$ cat src/rtl/rf_access_ctrl.sv
`default_nettype none
// ============================================================================
// Module      : rf_access_ctrl
// Description : Sequences one register-file access per request.
//               The sequence is: read two source registers, capture the
//               operands, hand them to an execution unit, wait for its
//               result, optionally write the result back, then pulse DONE.
// Ports       : CLK, RST (async, active-low)
//               REQ_VALID/REQ_READY, REQ_RS1/RS2/RD, REQ_WB  - request side
//               OP_VALID, OPND1/OPND2, RES_VALID, RES_DATA   - execution unit
//               DONE                                         - completion
//               READ/WRITE, ADDR_R1/R2/W, DATA_W, DATA_R1/R2 - register file
// Config      : `define RF_ZERO_REG_EN to hardwire register 0 to zero.
//               In that build, source 0 reads as 0, and a write-back to
//               register 0 is skipped.
// Revision    : 1.0 - initial release
// ============================================================================
module rf_access_ctrl (
  input  logic        CLK,
  input  logic        RST,
  input  logic        REQ_VALID,
  output logic        REQ_READY,
  input  logic [4:0]  REQ_RS1,
  input  logic [4:0]  REQ_RS2,
  input  logic [4:0]  REQ_RD,
  input  logic        REQ_WB,
  output logic        OP_VALID,
  output logic [31:0] OPND1,
  output logic [31:0] OPND2,
  input  logic        RES_VALID,
  input  logic [31:0] RES_DATA,
  output logic        DONE,
  output logic        READ,
  output logic        WRITE,
  output logic [4:0]  ADDR_R1,
  output logic [4:0]  ADDR_R2,
  output logic [4:0]  ADDR_W,
  output logic [31:0] DATA_W,
  input  logic [31:0] DATA_R1,
  input  logic [31:0] DATA_R2
);

  localparam logic [2:0] S_IDLE = 3'd0;
  localparam logic [2:0] S_RD   = 3'd1;
  localparam logic [2:0] S_CAP  = 3'd2;
  localparam logic [2:0] S_EXE  = 3'd3;
  localparam logic [2:0] S_WB   = 3'd4;
  localparam logic [2:0] S_DN   = 3'd5;

  logic [2:0]  r_state;
  logic [2:0]  w_next;
  logic [4:0]  r_rs1;
  logic [4:0]  r_rs2;
  logic [4:0]  r_rd;
  logic        r_wb;
  logic [31:0] r_res;
  logic [31:0] r_opnd1;
  logic [31:0] r_opnd2;
  logic        w_skip_wb;
  logic [31:0] w_cap1;
  logic [31:0] w_cap2;

`ifdef RF_ZERO_REG_EN
  // Register 0 is constant zero: reads ignore the bus, writes are dropped.
  assign w_skip_wb = (r_rd == 5'd0);
  assign w_cap1    = (r_rs1 == 5'd0) ? 32'd0 : DATA_R1;
  assign w_cap2    = (r_rs2 == 5'd0) ? 32'd0 : DATA_R2;
`else
  assign w_skip_wb = 1'b0;
  assign w_cap1    = DATA_R1;
  assign w_cap2    = DATA_R2;
`endif

  // State register
  always_ff @(posedge CLK or negedge RST) begin
    if (!RST) r_state <= S_IDLE;
    else      r_state <= w_next;
  end

  // Next-state logic
  always_comb begin
    w_next = r_state;
    case (r_state)
      S_IDLE: if (REQ_VALID) w_next = S_RD;
      S_RD:   w_next = S_CAP;
      S_CAP:  w_next = S_EXE;
      S_EXE:  if (RES_VALID) w_next = (r_wb && !w_skip_wb) ? S_WB : S_DN;
      S_WB:   w_next = S_DN;
      S_DN:   w_next = S_IDLE;
      default: w_next = S_IDLE;
    endcase
  end

  // Output decode; READ and WRITE come from disjoint states so they can
  // never be asserted together.
  always_comb begin
    REQ_READY = 1'b0;
    READ      = 1'b0;
    WRITE     = 1'b0;
    OP_VALID  = 1'b0;
    DONE      = 1'b0;
    case (r_state)
      S_IDLE: REQ_READY = 1'b1;
      S_RD:   READ      = 1'b1;
      S_CAP:  READ      = 1'b1;
      S_EXE:  OP_VALID  = 1'b1;
      S_WB:   WRITE     = 1'b1;
      S_DN:   DONE      = 1'b1;
      default: REQ_READY = 1'b0;
    endcase
  end

  // Request fields, operands and result. Operands are loaded only in CAP,
  // so they stay stable through EXE and until the next operation's CAP.
  always_ff @(posedge CLK or negedge RST) begin
    if (!RST) begin
      r_rs1   <= 5'd0;
      r_rs2   <= 5'd0;
      r_rd    <= 5'd0;
      r_wb    <= 1'b0;
      r_res   <= 32'd0;
      r_opnd1 <= 32'd0;
      r_opnd2 <= 32'd0;
    end else begin
      if (r_state == S_IDLE && REQ_VALID) begin
        r_rs1 <= REQ_RS1;
        r_rs2 <= REQ_RS2;
        r_rd  <= REQ_RD;
        r_wb  <= REQ_WB;
      end
      if (r_state == S_CAP) begin
        r_opnd1 <= w_cap1;
        r_opnd2 <= w_cap2;
      end
      if (r_state == S_EXE && RES_VALID) r_res <= RES_DATA;
    end
  end

  assign ADDR_R1 = r_rs1;
  assign ADDR_R2 = r_rs2;
  assign ADDR_W  = r_rd;
  assign DATA_W  = r_res;
  assign OPND1   = r_opnd1;
  assign OPND2   = r_opnd2;

endmodule
`default_nettype wire

$ cat config.mk
export PLATFORM = ihp-sg13g2
export DESIGN_NAME = rf_access_ctrl
export DESIGN_NICKNAME = d
export VERILOG_FILES = /design/src/rtl/rf_access_ctrl.sv
export SDC_FILE = /design/constraint.sdc
export NUM_CORES = 1
export LEC_CHECK = 0
export BUFFER_PORTS_ARGS = -buffer_cell sg13g2_buf_2
export CORE_MARGIN = 25
export CORE_UTILIZATION = 40
export CTS_CLUSTER_DIAMETER = 200
export DETAILED_ROUTE_END_ITERATION = 7
export GPL_TIMING_DRIVEN = 0
export PLACE_DENSITY = 0.72
export SYNTH_ARGS = -nofsm -noshare
export SYNTH_HDL_FRONTEND = slang
export SYNTH_SLANG_ARGS = --single-unit
$ cat constraint.sdc
create_clock -name CLK -period 0.9 [get_ports CLK]
set_input_delay 0.045 -clock CLK [delete_from_list [all_inputs] [get_ports CLK]]
set_output_delay 0.045 -clock CLK [all_outputs]
set_load 0.1 [all_outputs]
==> results.py, run 1 <==
metrics = {
    "logic_synthesis": {
        "yosysTopAreaCellShare_pct": 69.0,
        "synth_cell_type_count": 20,
        "netlist_area_sq_um": 8170,
        "synthMuxAreaShare_pct": 25.0,
        "synth_seq_cells": 115,
        "synth-main-ff-cell": "dfrbpq_1",
        "synth_comb_area_leader": "multiplexers",
        "synth_compound_area_share_pct": 0.289,
        "ys_top_cells_by_count": "dfrbpq_1 (115), mux2_1 (106), buf_8 (12), mux2_2 (6), nor2_1 (4)",
        "ys.warnings.count": 1,
        "ys_seq_area_share_pct": 69.0,
        "synth_top_area_cell": "dfrbpq_1",
        "synth_xor_area_share_pct": 0.178,
        "synthTopCellsByArea": "dfrbpq_1 (69%), mux2_1 (24%), buf_8 (3.5%), mux2_2 (1.5%), nor2_1 (0.36%)",
        "syn_inst": 261,
        "yosys.area_share.simple_pct": 1.80,
        "synth_nets": 377,
        "synth.avg_cell_area_sq_um": 31.3,
        "synth_most_common_cell": "dfrbpq_1",
    },
    "timing": {
        "period_needed_ps": 1100,
        "post-route-period-util_pct": 123,
        "fin_worst_skew_ps": 7.63,
        "slew_headroom_pct": 90.0,
        "slew_viol_final": 0,
        "drv_fanout": 1,
        "setup_ws_ps": -203,
        "worstMarginPinSlew_ps": 251,
        "fmax_mhz": 907,
        "finalHoldViolations": 0,
        "grt_setup_unrepaired": "true",
        "finalSetupViolations": 115,
    },
    "place": {
        "finalWeightedCongestion": 0.622,
        "post-dp-hpwl_mm": 16.7,
        "dp_slack_ps": -619,
        "place.port_buffers": 231,
        "placed_area_sq_um": 10500,
    },
    "min_path": {
        "hp-class": "in2async",
    },
    "final_layout": {
        "diodes": 0,
        "fin_nets": 835,
        "num-fill-cells": 678,
        "drive_above_1_share_pct": 45.8,
        "multi_input_area_sq_um": 2250,
        "stdcell_area_sq_um": 15000,
        "register_area_sq_um": 5640,
        "area.growth.synth_to_final_pct": 83.5,
    },
    "grt": {
        "grt_max_degree": 17,
        "antenna_found_initial": 0,
        "grt-ovfl-total": 0,
        "track_usage_pct": 9.02,
        "grt_pass1_vias": 4288,
        "grt_pass1_wl_mm": 36.0,
    },
    "die": {
        "initial_utilization_pct": 41.1,
        "dieArea_sq_um": 37200,
        "die_x_um": 193,
        "num_io_pins": 232,
        "die_y_um": 193,
        "rows": 37,
        "nWellTaps": 0,
        "core_area_sq_um": 19900,
    },
    "clocking": {
        "cts_tree": "built",
        "cts_sinks": 115,
        "clock_latency_ps": 360,
        "root_buffer": "buf_8",
        "cts_buffers": 49,
        "clockBufferDepth": 3,
        "clk_pin_slew_worst_paths_ps": 30,
        "htree_levels": 5,
    },
    "route": {
        "drt-vias-per-instance": 5.25,
        "wl_mm": 25.8,
        "drt_first_pass_iters": 4,
        "drtIter0Drc": 173,
        "drcViolationCount": 0,
        "via_count": 3830,
        "ant_nets": 0,
        "wl_per_cell_um": 35.4,
    },
    "setup_path": {
        "rrSetupSlack_ps": -200,
        "crit_fanout": 8,
        "end_kind": "register",
        "critical_path_arrival_ps": 1330,
        "worstPathRequired_ps": 1130,
        "critPathKind": "reg2reg",
        "worstSetupStartpointType": "register",
    },
    "run_status": {
        "status": "finished with violations",
        "violations": "max-fanout violations, negative setup slack",
    },
    "pwr": {
        "power_density_nw_per_um2": 2450,
        "p_leak_uw": 0.513,
        "peakVddDrop_mv": 30.0,
    },
    "run": {
        "maxCapViolCount": 0,
    },
}
==> what timing repair did <==
action / in CTS / in global routing
endpoints found under the setup margin: 103 / 115
hold buffers: 114 / 0
pin swaps: 4 / 5
hold endpoints to repair: 114 / 0
gates resized for setup: 69 / 24
setup buffers: 22 / 13
==> sequential cells by signal (all words and copies together) (netlist names) <==
signal / count
ADDR_R1: 5
ADDR_R2: 5
ADDR_W: 5
DATA_W: 32
OPND1: 32
OPND2: 32
r_state: 3
r_wb: 1
==> metal layers <==
metal	global-route usage (%)	vias to the layer above	wire length, um
Metal2	23.5	1825	14800
Metal4	0.242	0	441
Metal1	-	1962	-
Metal5	0	-	0
Metal3	13.5	43	10600
==> final cells by class <==
class	count	share of cell area, %
sequential	115	37.6
timing repair buffer	408	33.8
multi-input combinational	131	15.0
clock buffer	49	10.0
buffer	12	2.99
clock inverter	13	0.472
inverter	2	0.0726
==> per-stage QoR <==
stage	utilization (%)	instances	TNS (ps)	power (uW)	hold WS [ps]
after floorplan	-	261	-9190	23500	142
after global placement	51.7	492	-87850	26500	234
after detailed placement	52.9	523	-45610	26700	237
after CTS	74.1	720	-8680	36100	56.8
after global routing	75.4	730	-17890	37800	53.1
final	75.4	730	-13570	36700	37.3
==> path summary, 6_finish.rpt <==
path | start | to | depth (start not counted)
max | r_state[1]$_DFFE_PN0P_ | OPND2[28]$_DFFE_PN0P_ | 8
min | RST | r_state[2]$_DFFE_PN0P_ | 2
max reg2reg | r_state[1]$_DFFE_PN0P_ | OPND2[28]$_DFFE_PN0P_ | 8
min reg2reg | OPND1[21]$_DFFE_PN0P_ | OPND1[21]$_DFFE_PN0P_ | 1
max in group asynchronous | RST | DATA_W[14]$_DFFE_PN0P_ | 5
min in group CLK | RES_DATA[15] | DATA_W[15]$_DFFE_PN0P_ | 3
==> logic make-up (layout without fill, tap and decap cells) <==
| group | Yosys count | after routing |
|---|---|---|
| flip-flops | 115 | 115 |
| multiplexers | 112 | 112 |
| AO/OA/AOI/OAI | 2 | 2 |
| AND/OR/NAND/NOR | 16 | 16 |
| XOR/XNOR | 1 | 1 |
| buffers and inverters | 15 | 484 |
==> power by group <==
part | internal (uW) | switching, uW | total (uW)
Combinational | 6140 | 11700 | 17800
Sequential | 10500 | 934 | 11500
Clock | 5300 | 2090 | 7390
==> cells in the final DEF (no fill, tap or decap), drive strengths merged <==
cell type    count
nand3            2
o21ai            1
buf            355
inv             15
or2              1
dfrbpq         115
a221oi           1
nor3             2
and2             1
nand2            3
mux2           112
nor2             4
nor2b            1
nand2b           1
xnor2            1
dlygate4sd3    114
and3             1
==> critical path, cell delays in order (launching register included) <==
cell and delay (ps):
dfrbpq_2 190, buf_8 80, buf_1 70, nand3_1 130
buf_4 130, buf_16 90, buf_16 80, buf_16 70
mux2_1 140
Note: power is estimated with default switching activity, not from simulation.
==> run 2: changes to the inputs <==
SKIP_CTS_REPAIR_TIMING = 1   (was default)
==> run 2 against run 1 <==
Against the previous run:
- the run still ends with max-fanout violations, negative setup slack unresolved
- non-clock buffer count is 5 lower
- cell count shrank 0.68%
- clock-buffer cell count unchanged
- routed wire length decreased by 1.5%
- final area decreased by 0.40%
- utilization is 0.30 points lower
- global-route usage decreased by 1.8 points
- die area did not move
- clock skew is 4.6 ps lower
- clock power is essentially flat
==> results.py, run 2 (synthesis results as in run 1) <==
metrics = {
    "run_status": {
        "status": "finished with violations",
        "violations": "max-fanout violations, negative setup slack",
    },
    "clocking": {
        "clockBufferDepth": 3,
        "root_buffer": "buf_8",
        "cts_sinks": 115,
        "clock_latency_ps": 360,
        "htree_levels": 5,
        "cts_buffers": 49,
        "cts_tree": "built",
        "clk_pin_slew_worst_paths_ps": 20,
    },
    "setup_path": {
        "critical_path_arrival_ps": 1040,
        "cp_top_family": "buffers and inverters",
        "worstSetupStartpointType": "register",
        "cp_slowest_cell": "dfrbpq_2",
        "path_buf_inv": 3,
        "critPathKind": "reg2out",
        "cp-startpoint": "r_state[1]$_DFFE_PN0P_",
        "cpPeakStageDelay_ps": 190,
        "worstPathRequired_ps": 850,
        "crit_fanout": 4,
        "path_cells": "buf_8 -> buf_16 -> nand2b_2 -> nor2_2 -> buf_8",
        "cp_common_cell": "buf_8",
        "end_kind": "primary output",
        "reg2reg_from": "r_state[0]$_DFFE_PN0P_",
    },
    "die": {
        "nWellTaps": 0,
        "die_y_um": 193,
        "num_io_pins": 232,
        "core_area_sq_um": 19900,
        "initial_utilization_pct": 41.1,
        "dieArea_sq_um": 37200,
        "die_x_um": 193,
        "rows": 37,
    },
    "place": {
        "place.port_buffers": 231,
        "finalWeightedCongestion": 0.622,
        "post-dp-hpwl_mm": 16.7,
    },
    "timing": {
        "setup_ws_ps": -180,
        "fin_worst_skew_ps": 3.06,
        "drv_fanout": 1,
        "slew_viol_final": 0,
        "slew_headroom_pct": 90.5,
        "holdWs_ps": 51.2,
        "worstMarginPinSlew_ps": 239,
        "finalSetupViolations": 113,
        "post-route-period-util_pct": 120,
        "fmax_mhz": 926,
        "grt_setup_unrepaired": "true",
        "finalHoldViolations": 0,
        "period_needed_ps": 1080,
    },
    "route": {
        "wl_metal3_mm": 10.6,
        "metal2Wirelength_mm": 14.5,
        "ant_nets": 0,
        "drt_first_pass_iters": 4,
        "wl_mm": 25.4,
        "drcViolationCount": 0,
        "drtIter0Drc": 179,
        "route.metal4.wl_um": 432,
        "drt-vias-per-instance": 5.33,
        "via_count": 3862,
        "wl_per_cell_um": 35.1,
    },
    "final_layout": {
        "most-common-layout-cells": "buf_2 (226), dlygate4sd3_1 (114), dfrbpq_1 (112)",
        "drive_above_1_share_pct": 45.1,
        "area.growth.synth_to_final_pct": 82.7,
        "final_util_pct": 75.1,
        "final_common_cell": "buf_2",
        "diodes": 0,
        "fin_nets": 830,
    },
    "grt": {
        "grt_pass1_wl_mm": 28.9,
        "track_usage_pct": 7.25,
        "grt-ovfl-total": 0,
        "grt_max_degree": 17,
        "grt_pass1_vias": 3604,
        "antenna_found_initial": 0,
    },
    "pwr": {
        "power_uw": 36500,
        "power_density_nw_per_um2": 2440,
        "p_leak_uw": 0.515,
        "peakVddDrop_mv": 23.3,
    },
    "run": {
        "maxCapViolCount": 0,
    },
    "min_path": {
        "hp-class": "in2async",
    },
}
run 2: changes by cell type in the layout (fill, tap and decap cells not counted), sizes merged:
cell  previous run  this run
buf            355       350
run 2: cell type report:
type                            instances  area [sq um]
Timing Repair Buffer                  402          4980
Inverter                                2          12.7
Buffer                                 13           472
Sequential cell                       115          5640
Fill cell                             680          4940
Multi-Input combinational cell        131          2250
Clock buffer                           49          1500
Clock inverter                         13          70.8
run 2: path summary, 6_finish.rpt:
kind	cells after the start	end	slack (ps)
setup / recovery	5	WRITE	-180
hold / removal	2	r_state[2]$_DFFE_PN0P_	50
setup reg to reg	6	DATA_W[4]$_DFFE_PN0P_	-130
hold reg to reg	1	OPND1[21]$_DFFE_PN0P_	310
max in group asynchronous	5	DATA_W[0]$_DFFE_PN0P_	120
min in group CLK	3	DATA_W[15]$_DFFE_PN0P_	240
run 2: stage by stage:
stage	instances	setup TNS (ps)	cell area (sq um)	setup WS, ps
finish	725	-9800	14900	-180
global route	725	-16540	14900	-233
CTS	585	-40560	12100	-637
detailed placement	523	-45610	10500	-619
global placement	492	-87850	10300	-756
floorplan	261	-9190	8180	-552
run 2: per-layer routing:
layer	part of all wire, %	GRT usage [%]	up-vias
Metal2	57	17.0	1856
Metal3	41	12.4	58
Metal4	1.7	0	0
Metal5	0	0	-
Metal1	-	-	1948
run 2: worst register-to-register path: cells and delay by family, from the launching register on:
family / cells / stage delay, ps
and+or+nand+nor: 2 / 270
DFF: 1 / 230
buffers and inverters: 3 / 250
muxes: 1 / 160
run 2: report_power, final:
part / switching [uW] / internal (uW)
combinational: 11600 / 6010
clock: 2070 / 5300
sequential: 954 / 10500
